## src/rtl/mc_pkg.sv

```systemverilog
// Shared definitions for the multicycle MIPS main controller:
// state encoding, opcodes, datapath select encodings and the control word.
package mc_pkg;

    typedef enum logic [3:0] {
        S_FETCH  = 4'd0,
        S_DECODE = 4'd1,
        S_MEMADR = 4'd2,
        S_MEMRD  = 4'd3,
        S_MEMWB  = 4'd4,
        S_MEMWR  = 4'd5,
        S_EXEC   = 4'd6,
        S_ALUWB  = 4'd7,
        S_BRANCH = 4'd8,
        S_ADDIEX = 4'd9,
        S_ADDIWB = 4'd10,
        S_JUMP   = 4'd11,
        S_TRAP   = 4'd12
    } state_e;

    localparam logic [5:0] OP_RTYPE = 6'b000000;
    localparam logic [5:0] OP_LW    = 6'b100011;
    localparam logic [5:0] OP_SW    = 6'b101011;
    localparam logic [5:0] OP_BEQ   = 6'b000100;
    localparam logic [5:0] OP_ADDI  = 6'b001000;
    localparam logic [5:0] OP_J     = 6'b000010;

    localparam logic [1:0] SRCB_REG  = 2'b00;
    localparam logic [1:0] SRCB_FOUR = 2'b01;
    localparam logic [1:0] SRCB_IMM  = 2'b10;
    localparam logic [1:0] SRCB_IMM2 = 2'b11;

    localparam logic [1:0] ALUOP_ADD   = 2'b00;
    localparam logic [1:0] ALUOP_SUB   = 2'b01;
    localparam logic [1:0] ALUOP_FUNCT = 2'b10;

    localparam logic [1:0] PCSRC_ALU    = 2'b00;
    localparam logic [1:0] PCSRC_ALUOUT = 2'b01;
    localparam logic [1:0] PCSRC_JUMP   = 2'b10;

    typedef struct packed {
        logic       pc_write;
        logic       branch;
        logic       iord;
        logic       mem_read;
        logic       mem_write;
        logic       ir_write;
        logic       mem_to_reg;
        logic       reg_dst;
        logic       reg_write;
        logic       alu_src_a;
        logic [1:0] alu_src_b;
        logic [1:0] alu_op;
        logic [1:0] pc_src;
        logic       inst_done;
        logic       illegal;
    } ctrl_t;

    localparam int CTRL_W = $bits(ctrl_t);

    function automatic state_e decode_next(input logic [5:0] op);
        state_e s;
        s = S_TRAP;
        case (op)
            OP_LW, OP_SW: s = S_MEMADR;
            OP_RTYPE:     s = S_EXEC;
            OP_BEQ:       s = S_BRANCH;
            OP_ADDI:      s = S_ADDIEX;
            OP_J:         s = S_JUMP;
            default:      s = S_TRAP;
        endcase
        return s;
    endfunction

endpackage

```

## src/rtl/mc_outdec.sv

```systemverilog
// State to control-word decoder; FETCH and MEMWR carry Mealy terms
// that depend on the memory ready handshake.
module mc_outdec
    import mc_pkg::*;
(
    input  logic [3:0]        state_i,
    input  logic              mem_ready_i,
    input  logic              rst_ni,
    output logic [CTRL_W-1:0] ctrl_o
);

    state_e st;
    ctrl_t  c;

    assign st     = state_e'(state_i);
    assign ctrl_o = c;

    always_comb begin
        c = '0;
        unique case (st)
            S_FETCH: begin
                c.mem_read  = 1'b1;
                c.alu_src_b = SRCB_FOUR;
                c.alu_op    = ALUOP_ADD;
                c.pc_src    = PCSRC_ALU;
                // IR/PC must not load while the core is held in reset
                c.ir_write  = mem_ready_i & rst_ni;
                c.pc_write  = mem_ready_i & rst_ni;
            end
            S_DECODE: begin
                c.alu_src_b = SRCB_IMM2;
                c.alu_op    = ALUOP_ADD;
            end
            S_MEMADR: begin
                c.alu_src_a = 1'b1;
                c.alu_src_b = SRCB_IMM;
                c.alu_op    = ALUOP_ADD;
            end
            S_MEMRD: begin
                c.iord     = 1'b1;
                c.mem_read = 1'b1;
            end
            S_MEMWB: begin
                c.reg_write  = 1'b1;
                c.mem_to_reg = 1'b1;
                c.inst_done  = 1'b1;
            end
            S_MEMWR: begin
                c.iord      = 1'b1;
                c.mem_write = 1'b1;
                c.inst_done = mem_ready_i;
            end
            S_EXEC: begin
                c.alu_src_a = 1'b1;
                c.alu_src_b = SRCB_REG;
                c.alu_op    = ALUOP_FUNCT;
            end
            S_ALUWB: begin
                c.reg_dst   = 1'b1;
                c.reg_write = 1'b1;
                c.inst_done = 1'b1;
            end
            S_BRANCH: begin
                c.alu_src_a = 1'b1;
                c.alu_src_b = SRCB_REG;
                c.alu_op    = ALUOP_SUB;
                c.pc_src    = PCSRC_ALUOUT;
                c.branch    = 1'b1;
                c.inst_done = 1'b1;
            end
            S_ADDIEX: begin
                c.alu_src_a = 1'b1;
                c.alu_src_b = SRCB_IMM;
                c.alu_op    = ALUOP_ADD;
            end
            S_ADDIWB: begin
                c.reg_write = 1'b1;
                c.inst_done = 1'b1;
            end
            S_JUMP: begin
                c.pc_src    = PCSRC_JUMP;
                c.pc_write  = 1'b1;
                c.inst_done = 1'b1;
            end
            S_TRAP: begin
                c.illegal = 1'b1;
            end
            default: c = '0;
        endcase
    end

endmodule

```

## src/rtl/mc_control.sv

```systemverilog
// Multicycle main controller FSM: state register, latched opcode and
// next-state logic; control outputs come from mc_outdec.
module mc_control
    import mc_pkg::*;
(
    input  logic       clk,
    input  logic       rst,
    input  logic [5:0] opcode,
    input  logic       mem_ready,
    output logic       pc_write,
    output logic       branch,
    output logic       iord,
    output logic       mem_read,
    output logic       mem_write,
    output logic       ir_write,
    output logic       mem_to_reg,
    output logic       reg_dst,
    output logic       reg_write,
    output logic       alu_src_a,
    output logic [1:0] alu_src_b,
    output logic [1:0] alu_op,
    output logic [1:0] pc_src,
    output logic       inst_done,
    output logic       illegal
);

    state_e            state_q, state_d;
    logic [5:0]        op_q, op_d;
    logic [CTRL_W-1:0] ctrl_w;
    ctrl_t             cw;

    always_ff @(posedge clk or negedge rst) begin
        if (!rst) begin
            state_q <= S_FETCH;
            op_q    <= '0;
        end else begin
            state_q <= state_d;
            op_q    <= op_d;
        end
    end

    always_comb begin
        state_d = state_q;
        op_d    = op_q;
        unique case (state_q)
            S_FETCH:  if (mem_ready) state_d = S_DECODE;
            S_DECODE: begin
                op_d    = opcode;
                state_d = decode_next(opcode);
            end
            S_MEMADR: state_d = (op_q == OP_LW) ? S_MEMRD : S_MEMWR;
            S_MEMRD:  if (mem_ready) state_d = S_MEMWB;
            S_MEMWR:  if (mem_ready) state_d = S_FETCH;
            S_EXEC:   state_d = S_ALUWB;
            S_ADDIEX: state_d = S_ADDIWB;
            S_MEMWB, S_ALUWB, S_BRANCH,
            S_ADDIWB, S_JUMP: state_d = S_FETCH;
            S_TRAP:   state_d = S_TRAP;
            default:  state_d = S_FETCH;
        endcase
    end

    mc_outdec u_outdec (
        .state_i     (state_q),
        .mem_ready_i (mem_ready),
        .rst_ni      (rst),
        .ctrl_o      (ctrl_w)
    );

    assign cw         = ctrl_t'(ctrl_w);
    assign pc_write   = cw.pc_write;
    assign branch     = cw.branch;
    assign iord       = cw.iord;
    assign mem_read   = cw.mem_read;
    assign mem_write  = cw.mem_write;
    assign ir_write   = cw.ir_write;
    assign mem_to_reg = cw.mem_to_reg;
    assign reg_dst    = cw.reg_dst;
    assign reg_write  = cw.reg_write;
    assign alu_src_a  = cw.alu_src_a;
    assign alu_src_b  = cw.alu_src_b;
    assign alu_op     = cw.alu_op;
    assign pc_src     = cw.pc_src;
    assign inst_done  = cw.inst_done;
    assign illegal    = cw.illegal;

endmodule

```

## config.mk

```make
export PLATFORM = asap7
export DESIGN_NAME = mc_control
export DESIGN_NICKNAME = d
export VERILOG_FILES = /design/src/rtl/mc_pkg.sv /design/src/rtl/mc_outdec.sv /design/src/rtl/mc_control.sv
export SDC_FILE = /design/constraint.sdc
export NUM_CORES = 1
export LEC_CHECK = 0
export ABC_AREA = 1
export BUFFER_PORTS_ARGS = -buffer_cell BUFx2_ASAP7_75t_R
export CAP_MARGIN = 20
export CORE_UTILIZATION = 59
export CORNER = BC
export DETAILED_ROUTE_END_ITERATION = 8
export GPL_ROUTABILITY_DRIVEN = 0
export PLACE_DENSITY = 0.92
export SYNTH_ARGS = -nofsm -noshare
export SYNTH_HDL_FRONTEND = slang
export SYNTH_HIERARCHICAL = 1
export SYNTH_MINIMUM_KEEP_SIZE = 0
export SYNTH_SLANG_ARGS = --single-unit
export TNS_END_PERCENT = 1
```

## constraint.sdc

```tcl
# times in ps, capacitances in fF
create_clock -name clk -period 360 [get_ports clk]
set_input_delay 36 -clock clk [delete_from_list [all_inputs] [get_ports clk]]
set_output_delay 36 -clock clk [all_outputs]
set_load 2 [all_outputs]
```

# [After elaboration in Yosys (flattened, before gate mapping)]
# Cells that the tools add are included.
[word_totals] reg_bits=10 latch_bits=0 input_bits=9 rom_bits=0 n_memories=0 ramBits=0
[classes] n_mux=20 reduce_logical=10 bitwise_logic=1 n_div=0 n_shift=0 n_lt_le_gt_ge=0 addsub=0 multipliers=0 eq_ne=21
[ops] op="$pmux W4 S5" n=2
[ops] op="$pmux W4 S8" n=1
[ops] op="$eq A4 B4 Y1 const B" n=5
[ops] op="$eq A6 B6 Y1 const B" n=3
[ops] op="$eq A4 B3 Y1 const B" n=4
[ops] op="$mux W4" n=3
[ops] op="$mux W1" n=10
[ops] op="$eq A4 B2 Y1 const B" n=2
[ops] op="$reduce_or A2 Y1" n=4
[ops] op="$eq A6 B2 Y1 const B" n=1
[ops] op="$eq A6 B3 Y1 const B" n=1
[ops] op="$eq A6 B4 Y1 const B" n=1
[ops] op="$logic_not A6 Y1" n=1
[ops] op="$ne A2 B2 Y1 const B" n=3
[ops] op="$reduce_or A5 Y1" n=1
[ops] op="$eq A4 B1 Y1 const B" n=1
[ops] op="$logic_not A4 Y1" n=1
[ops] op="$pmux W1 S2" n=2
[ops] op="$pmux W2 S2" n=1
[ops] op="$reduce_or A4 Y1" n=1
[ops] op="$mux W3" n=1
[ops] op="$reduce_and A3 Y1" n=1
[ops] op="$reduce_or A3 Y1" n=1
[ops] op="$and A1 B1 Y1" n=1

# [Depth between registers and ports, before layout]
# Gate-level depths: netlist of run 1.
[depth] depth_word=4 mapped_depth=8 ltp_nobuf=8

# [Hierarchy]
# Netlist of run 1, hierarchy kept.
[by_module_without_submodules] mod="mc_control" n_inst=1 seq_area_each_um2=3.791 area_each_um2=11.402 cells_each=91
[by_module_without_submodules] mod="mc_outdec" n_inst=1 seq_area_each_um2=0.000 area_each_um2=4.024 cells_each=41

# [Least setup slack after synthesis of run 1]
# OpenSTA, ideal clock, no wires.
[synth_timing] path_kind="register -> output" from="register state_q[2]" to="output alu_op[0]" arrival_ps=150.2 setup_slack_ps=173.8 path_stages_with_launch=7 cell_sequence="DFFASRHQNx1 -> BUFx6f -> INVx1 -> INVx2 -> NAND2x2 -> NOR2x1 -> BUFx2"
[synth_between] elab_chain_cells=3 word_cells_on_any_way=8 classes_between="eq/ne (5); mux (1); reduce/logical (2)"
[synth_rtl] element="from (decl)" line_no="mc_control.sv:27" source="state_e state_q, state_d;"
[synth_rtl] element="from (signal assigned)" line_no="mc_control.sv:37" source="state_q <= state_d;"
[synth_rtl] element="$eq A4 B2 Y1 / $eq A4 B4 Y1 (equally long branches)" line_no="mc_outdec.sv:20" source="unique case (st)"
[synth_rtl] element="$reduce_or A2 Y1 (no line)"
[synth_rtl] element="$pmux W4 S5 *" line_no="mc_outdec.sv:20"
[synth_rtl] element="to (decl)" line_no="mc_control.sv:21" source="output logic [1:0] alu_op,"
# Every way passes the cells marked *; elsewhere a longest branch is shown, timed or not.

# [Worst setup path in the final report of run 1]
[layout_timing] from="register state_q[2]" to="output reg_write"
[layout_between] elab_chain_cells=3 word_cells_on_any_way=5 classes_between="eq/ne (3); mux (1); reduce/logical (1)"
[layout_rtl] element="$eq A4 B3 Y1 / $eq A4 B4 Y1 (equally long branches)" line_no="mc_outdec.sv:20"
[layout_rtl] element="$reduce_or A3 Y1 (no line) *"
[layout_rtl] element="$mux W1 *" line_no="mc_outdec.sv:20"
[layout_rtl] element="to (decl)" line_no="mc_control.sv:18" source="output logic reg_write,"
# Marks and branches as above.

==> results of run 1 <==
==> power by group <==
| group | switching (uW) | internal [uW] | total (uW) |
|---|---|---|---|
| sequential | 26.8 | 69.7 | 96.5 |
| clock | 13.6 | 11.2 | 24.9 |
| combinational | 190 | 129 | 318 |
| total | 230 | 209 | 439 |
==> final cells by class <==
class	instances	area, sq um	area share [%]
clock buffer	3	0.219	1.18
timing repair buffer	26	1.90	10.2
tie	10	0.437	2.36
sequential	10	3.79	20.4
multi-input combinational	99	10.2	54.8
tap	36	1.05	5.66
inverter	18	0.991	5.35
==> routing by layer <==
| layer | GRT usage [%] | routed length (microns) |
|---|---|---|
| M5 | 3.92 | 16 |
| M6 | 0 | 0 |
| M2 | 11.6 | 82 |
| M3 | 16.7 | 157 |
| M7 | 0 | 0 |
| M4 | 2.17 | 19 |
==> worst max-delay path by stage <==
stage                      startpoint         to  slack (ps)  cells past startpoint
2_1_floorplan  state_q[2]$_DFFE_PN0P_  alu_op[0]         174                      6
3_3_place_gp   state_q[2]$_DFFE_PN0P_       iord         146                      7
3_5_place_dp   state_q[2]$_DFFE_PN0P_  reg_write         140                      6
4_1_cts        state_q[2]$_DFFE_PN0P_  reg_write         107                      6
5_1_grt        state_q[2]$_DFFE_PN0P_  reg_write          99                      6
6_report       state_q[2]$_DFFE_PN0P_  reg_write         106                      6
==> state kept, by name, summed over array words and instances (netlist names) <==
register  flops
op_q          6
state_q       4
==> synthesized netlist by cell type <==
cell type,count
NAND2x1,18
DFFASRHQNx1,10
NAND2x2,5
AND4x1,2
BUFx2,2
AO21x2,5
OR4x1,1
AOI21x1,6
NOR2x2,7
OAI21x1,4
AND3x1,4
NOR2x1,26
TIEHIx1,1
OA21x2,3
AO21x1,4
AND2x4,1
OR2x2,2
INVx3,5
BUFx6f,2
NAND3x1,2
INVx1,9
NOR3x1,2
AND2x2,7
INVx2,4
==> per-stage QoR <==
stage                     area (sq um)  util, %  std cells
after floorplan                   15.8        -        141
after detailed placement          18.3     74.3        199
after global routing              18.5     75.2        202
after global placement            18.3     74.3        199
final                             18.5     75.2        202
after CTS                         18.5     75.2        202
==> placed cells by master, fill, tap and decap left out, types with 4 or more instances in the layout <==
| cell type | Yosys | layout |
|---|---|---|
| BUFx2 | 2 | 29 |
| NOR2x1 | 26 | 26 |
| NAND2x1 | 18 | 18 |
| DFFASRHQNx1 | 10 | 10 |
| TIEHIx1 | 1 | 10 |
| INVx1 | 9 | 9 |
| NOR2x2 | 7 | 7 |
| AND2x2 | 7 | 7 |
| AOI21x1 | 6 | 6 |
| INVx3 | 5 | 5 |
| NAND2x2 | 5 | 5 |
| AO21x2 | 5 | 5 |
| INVx2 | 4 | 4 |
| AND3x1 | 4 | 4 |
| AO21x1 | 4 | 4 |
| OAI21x1 | 4 | 4 |
==> logic make-up after synthesis <==
group | after synthesis | share of synthesized area [%]
flops | 10 | 24.6
other cells | 1 | 0.284
compound gates | 22 | 15.1
simple gates | 77 | 50.8
buf+inv | 22 | 9.26
==> metrics.txt, run 1 <==
final hold vios=0; Post-layout nets=177; die area=50.6 sq um; hold buffers post-CTS=0; Max Clk Rate=3940 MHz; Syn Inst Count=132; Leak Pwr=0.0103 uW; FF-to-FF End=state_q[2]$_DFFE_PN0P_; status=complete, no violations; antenna viol nets, final=0; R2R Path Start=state_q[3]$_DFFE_PN0P_; Core Region=24.7 sq um; yosys warns=33; Syn Area/Cell=0.117 sq um; TritonCTS clock tree=done; I/O Pins=27; delay-heaviest family, CP=buffers and inverters; WP buf/inv=4; Clock Root Buffer=BUFx2; Area Growth Syn to Fin=20.2%; fin. max-slew vios=0; clock skew=1.77 ps; dpl hpwl=239 microns; slew margin rel.=81.2%; WHS=6.05 ps; vias in the first global route=1111; R2R depth=7; leading area contributor after synthesis=DFFASRHQNx1; worst min path class=in2async; Detailed Route WL=276 microns; Post-CTS Setup Bufs=0; initial DRC count=21; Seq/Total Area, Yosys=24.6%; FILL cells=131; CP most frequent cell=INVx1; global route overflow=0; min Tclk post-route=254 ps; Clock Latency Late Sink=29 ps; drt wl/cell=1.37 microns; total number of vias=1145; DRC Markers=0; Die Span X=7.11 microns; CTS buffer count=3; ANT cells=0; fraction of layout cells with a size suffix above 1=41.0%; Arr. time, crit path=218 ps; Netlist cell types=24; Netlist Area Pre-Place=15.4 sq um; Max-Cap Viols=0; clk buf depth=2; Initial Util=62.5%; Slew @ Worst Pin=60.1 ps; critical path fanouts, max=6; max incr delay on CP=66 ps; largest net degree at the start of global routing=15; height of the die=7.11 microns; Vias/cell=5.67; Tot GR Track Use=7.15%; pre-CTS setup slack=140 ps; period utilization=70.5%; flop2flop setup slack=178 ps; final setup fails=0; Pre-antenna DRT Iters=2; peak supply drop=9900 uV; PnR worst setup slack=106 ps; pwr dens=23700 nW/um^2; global-route wire length before repair=458 microns; Post-Route Setup TNS=0 ps; CTS Sinks=10; Synth area leaders=DFFASRHQNx1 (25%), NOR2x1 (15%), NAND2x1 (10%), NOR2x2 (6.6%), NAND2x2 (4.7%); Core Rows=18; Pwr Total=439 uW; slowest library cell on the worst path=DFFASRHQNx1; crit end category=output port; #FFs+latches synth=10; post-synth top area share=24.6%; CTS clk-pin slew, worst paths=14 ps; CTS H-Tree Depth=1; RSZ-0062 raised after global routing=no; CP Class=reg2out; cells along the critical path=INVx1 -> INVx2 -> NAND2x2 -> INVx1 -> AO21x2 -> BUFx2; post-CTS sizing=0; port bufs=26; CP Data Required Time=324 ps; CP Launch Type=flip-flop
Power figures use the tool's default switching activity.
==> run 2: changes to the inputs <==
--- a/config.mk
+++ b/config.mk
@@ -8,11 +8,11 @@
 export ABC_AREA = 1
 export BUFFER_PORTS_ARGS = -buffer_cell BUFx2_ASAP7_75t_R
 export CAP_MARGIN = 20
-export CORE_UTILIZATION = 59
+export CORE_UTILIZATION = 55
 export CORNER = BC
 export DETAILED_ROUTE_END_ITERATION = 8
 export GPL_ROUTABILITY_DRIVEN = 0
-export PLACE_DENSITY = 0.92
+export PLACE_DENSITY = 0.87
 export SYNTH_ARGS = -nofsm -noshare
 export SYNTH_HDL_FRONTEND = slang
 export SYNTH_HIERARCHICAL = 1
==> constraint.sdc (replaced) <==
# times in ps, capacitances in fF
create_clock -name clk -period 250 [get_ports clk]
set_input_delay 25 -clock clk [delete_from_list [all_inputs] [get_ports clk]]
set_output_delay 25 -clock clk [all_outputs]
set_load 2 [all_outputs]
==> run 2 against run 1 <==
Via count shrank 1.0%. Clock power grew 120%. Non-clock buffer count grew 2. Global-route usage is essentially flat. Core utilization shrank 4.7 points. Hold slack lost 0.62 ps. Critical path depth is the same. Routed wire length shrank 1.4%. Highest routed layer unchanged.
==> metrics.txt, run 2 (same netlist as run 1, synthesis figures left out) <==
Max-Cap Viols=0; design area=18.9 sq um; clk buf depth=2; antenna viol nets, final=0; I/O Pins=27; fin. max-slew vios=0; initial DRC count=46; slew margin rel.=84.2%; port bufs=26; Post-Route Setup TNS=0 ps; vias in the first global route=1154; die area=53.2 sq um; CP Class=reg2out; Slew @ Worst Pin=50.7 ps; crit end category=output port; Leak Pwr=0.0106 uW; FILL cells=152; RSZ-0062 raised after global routing=no; Core Rows=19; commonest non-fill, non-tap cell in the layout=BUFx2; pwr dens=34600 nW/um^2; Clock Latency Late Sink=30 ps; global-route wire length before repair=481 microns; Post-layout nets=179; status=complete, no violations; Initial Util=57.4%; total number of vias=1133; final hold vios=0; Vias/cell=5.47; R2R depth=7; Largest Register=op_q; CTS buffer count=3; period utilization=87.8%; clock skew=1.67 ps; Detailed Route WL=272 microns; Largest regs=op_q: 6 flops, state_q: 4 flops; Die Span X=7.30 microns; CP Data Required Time=225 ps; DP Area=18.5 sq um; worst min path class=in2async; Max Clk Rate=4560 MHz; dpl hpwl=243 microns; TritonCTS clock tree=done; DRC Markers=0; most frequent cells in the layout=BUFx2 (30), NOR2x1 (26), NAND2x1 (18); CTS clk-pin slew, worst paths=15 ps; Core Region=26.9 sq um; CP Launch Type=flip-flop; Tot GR Track Use=7.16%; largest net degree at the start of global routing=15; ANT cells=0; Pre-antenna DRT Iters=2; critical path fanouts, max=7; FF-to-FF End=state_q[2]$_DFFE_PN0P_; CTS H-Tree Depth=1; peak supply drop=13300 uV; Post-CTS Setup Bufs=0; max reg flops=6; Clock Root Buffer=BUFx2; CTS Sinks=10; final setup fails=0; Area Growth Syn to Fin=22.8%; height of the die=7.30 microns; Arr. time, crit path=194 ps; global route overflow=0; min Tclk post-route=219 ps; R2R Path Start=state_q[3]$_DFFE_PN0P_; drt wl/cell=1.31 microns; fraction of layout cells with a size suffix above 1=42.0%; flop2flop setup slack=72 ps
-- run 2: cell types whose count changed in the layout (fill, tap and decap cells not counted), sizes merged --
cell	change
BUF	+3
-- run 2: how the worst max path moves through the flow --
stage,end,depth (start not counted),start,slack [ps]
after floorplan,alu_op[0],6,state_q[2]$_DFFE_PN0P_,75
after global routing,reg_write,6,state_q[0]$_DFFE_PN0P_,23
after CTS,reg_write,6,state_q[0]$_DFFE_PN0P_,29
after global placement,reg_write,6,state_q[0]$_DFFE_PN0P_,67
after detailed placement,reg_write,6,state_q[0]$_DFFE_PN0P_,64
final,reg_write,6,state_q[0]$_DFFE_PN0P_,31
-- run 2: worst max-delay path: stages, from the launching register on --
cell and delay, ps:
DFFASRHQNx1 58, INVx2 29, INVx3 12, NAND2x1 18
AOI21x1 12, AO21x2 19, BUFx2 15
-- run 2: per-stage QoR --
stage,util (%),hold WS (ps),cells,total power [uW],worst slack (ps)
CTS,70.5,5.69,207,660,29.4
global placement,68.7,29.7,202,595,66.9
floorplan,-,8.10,141,536,74.8
finish,70.5,5.44,207,655,30.5
global route,70.5,5.44,207,683,22.8
detailed placement,68.7,29.7,202,603,64.2
-- run 2: repair_timing --
action / 4_1_cts / 5_1_grt
hold endpoints to repair: 10 / 0
resized for setup: 0 / 0
hold buffers: 1 / 0
-- run 2: cell type report --
type | instances | area (sq um) | share of cell area, %
tie cells | 10 | 0.437 | 2.31
multi-input cells | 99 | 10.2 | 53.7
flip-flops and latches | 10 | 3.79 | 20.0
inverters | 18 | 0.991 | 5.23
well taps | 38 | 1.11 | 5.85
clock buffers | 4 | 0.394 | 2.08
repair buffers | 28 | 2.06 | 10.9
-- run 2: power by group --
part | total (uW) | switching, uW | internal, uW
clock network | 55.8 | 21.9 | 33.9
registers | 131 | 31.0 | 100
logic | 468 | 280 | 189
-- run 2: per-layer routing --
metal / part of all wire, % / wire length (microns) / track usage, % / vias up
M2: 37 / 100 / 15.9 / 593
M4: 12 / 32 / 3.17 / 11
M6: 0 / 0 / 0 / 0
M7: 0 / 0 / 0 / -
M1: - / - / - / 472
M5: 3.7 / 10 / 2.24 / 0
M3: 47 / 129 / 13.8 / 57
==> run 3: changes to the inputs <==
--- a/config.mk
+++ b/config.mk
@@ -8,11 +8,11 @@
 export ABC_AREA = 1
 export BUFFER_PORTS_ARGS = -buffer_cell BUFx2_ASAP7_75t_R
 export CAP_MARGIN = 20
-export CORE_UTILIZATION = 55
+export CORE_UTILIZATION = 49
 export CORNER = BC
 export DETAILED_ROUTE_END_ITERATION = 8
 export GPL_ROUTABILITY_DRIVEN = 0
-export PLACE_DENSITY = 0.87
+export PLACE_DENSITY = 0.82
 export SYNTH_ARGS = -nofsm -noshare
 export SYNTH_HDL_FRONTEND = slang
 export SYNTH_HIERARCHICAL = 1
==> constraint.sdc (replaced) <==
# times in ps, capacitances in fF
create_clock -name clk -period 192 [get_ports clk]
set_input_delay 19.2 -clock clk [delete_from_list [all_inputs] [get_ports clk]]
set_output_delay 19.2 -clock clk [all_outputs]
set_load 2 [all_outputs]
==> run 3 against run 2 <==
Register-to-register slack got worse by 53 ps. Die area up 8.8%. Clock skew shrank 0.19 ps. Clock-buffer cell count shrank 1. Power grew 40%. Final cell count increased by 6.3%. Core utilization decreased by 3.4 points. Via count is 5.7% higher. First-iteration DRC count fell by 61%. Sequential power is 23% higher. Final area rose by 6.4%. Clock power shrank 18%.
==> metrics.txt, run 3 (same netlist as run 1, synthesis figures left out) <==
M4 Track Usage GR=2.76%; fin util=67.1%; CP Class=reg2out; most frequent cells in the layout=BUFx2 (27), NOR2x1 (26), NAND2x1 (16); die area=57.9 sq um; WP buf/inv=4; flop2flop setup slack=19 ps; vias in the first global route=1133; final setup fails=0; delay-heaviest family, CP=buffers and inverters; GRT Max-Usage Layer=M2; ANT cells=0; TritonCTS clock tree=done; CP Launch Type=flip-flop; CTS H-Tree Depth=1; Area Growth Syn to Fin=30.6%; DRC Markers=0; Max Clk Rate=5300 MHz; CP most frequent cell=INVx3; pre-CTS setup slack=14.6 ps; fin cells=220; Arr. time, crit path=169 ps; min Tclk post-route=189 ps; slew margin rel.=88.4%; Detailed Route WL=278 microns; height of the die=7.61 microns; worst min path class=in2async; drt wl/cell=1.26 microns; largest net degree at the start of global routing=15; CTS Sinks=10; Core Region=30.0 sq um; WHS=1.85 ps; M3 global-route usage=11.8%; Vias/cell=5.45; peak supply drop=23200 uV; Post-layout nets=191; CTS clk-pin slew, worst paths=13 ps; placed cell count=207; crit end category=output port; M2 GRT Util=13.9%; CP Data Required Time=173 ps; max incr delay on CP=48 ps; port bufs=26; global route overflow=0; Clock Latency Late Sink=29 ps; antenna viol nets, final=0; clock skew=1.48 ps; fraction of layout cells with a size suffix above 1=47.2%; R2R Path Start=state_q[1]$_DFFE_PN0P_; FF-to-FF End=state_q[2]$_DFFE_PN0P_; PnR worst setup slack=3.32 ps; critical path fanouts, max=7; Core Rows=20; total number of vias=1198; Slew @ Worst Pin=37.2 ps; Max-Cap Viols=0; dpl hpwl=235 microns; Pre-antenna DRT Iters=2; Largest regs=op_q: 6 flops, state_q: 4 flops; Tot GR Track Use=6.21%; final hold vios=0; Post-Route Setup TNS=0 ps; fin. max-slew vios=0; Clock Root Buffer=BUFx2; RSZ-0062 raised after global routing=yes; Leak Pwr=0.0118 uW; CTS buffer count=3; R2R depth=8; status=complete, no violations; max reg flops=6; Largest Register=op_q; clk buf depth=2; initial DRC count=18; commonest non-fill, non-tap cell in the layout=BUFx2; I/O Pins=27; Initial Util=51.4%; pwr dens=45500 nW/um^2; slowest library cell on the worst path=DFFASRHQNx1; Die Span X=7.61 microns; period utilization=98.3%; global-route wire length before repair=478 microns; cells along the critical path=INVx3 -> INVx4 -> NOR2x2 -> NAND2x2 -> INVx3 -> AO21x2 -> BUFx3
run 3: cell types whose count changed in the layout (fill, tap and decap cells not counted), sizes merged:
cell and delta:
BUF +11
run 3: power breakdown:
| group | switching [uW] | internal [uW] |
|---|---|---|
| clock | 24.5 | 21.0 |
| combinational | 398 | 312 |
| sequential | 30.0 | 131 |
run 3: cell type report:
class,instances,area [sq um]
Sequential cell,10,3.79
Tap cell,40,1.17
Tie cell,10,0.437
Inverter,18,1.05
Fill cell,171,9.89
Multi-Input combinational cell,99,10.3
Clock buffer,3,0.219
Timing Repair Buffer,40,3.21
run 3: metal layers:
metal | vias up | wire [microns]
M7 | - | 0
M1 | 495 | -
M5 | 0 | 13
M2 | 638 | 106
M3 | 46 | 134
M6 | 0 | 0
M4 | 19 | 24
run 3: worst register-to-register path: stages, from the launching register on:
cell and delay [ps]:
DFFASRHQNx1 48, INVx3 17, BUFx3 21, NOR2x2 11
AND2x4 25, NAND2x1 13, NOR2x1 9, NAND2x1 8
AOI21x1 8
run 3: per-stage QoR:
step | cell area [sq um] | power (uW)
after floorplan | 15.8 | 698
after global placement | 18.8 | 793
after detailed placement | 18.8 | 801
after CTS | 19.4 | 868
after global routing | 20.1 | 951
final | 20.1 | 916
run 3: how the worst max path moves through the flow:
stage	slack, ps	cells after the start	startpoint	end
global placement	18	6	state_q[3]$_DFFE_PN0P_	reg_write
detailed placement	15	6	state_q[3]$_DFFE_PN0P_	reg_write
floorplan	23	6	state_q[2]$_DFFE_PN0P_	alu_op[0]
global route	-2	8	state_q[0]$_DFFE_PN0P_	inst_done
CTS	-1	7	state_q[0]$_DFFE_PN0P_	iord
finish	3	7	state_q[0]$_DFFE_PN0P_	iord
run 3: timing repair:
item                       in CTS  in global routing
hold endpoints to repair       10                  0
setup endpoints to repair       6                  4
pin swaps                       0                  2
resized for setup               5                  6
gates cloned                    0                  0
setup buffers                   2                  7
hold buffers                    1                  0
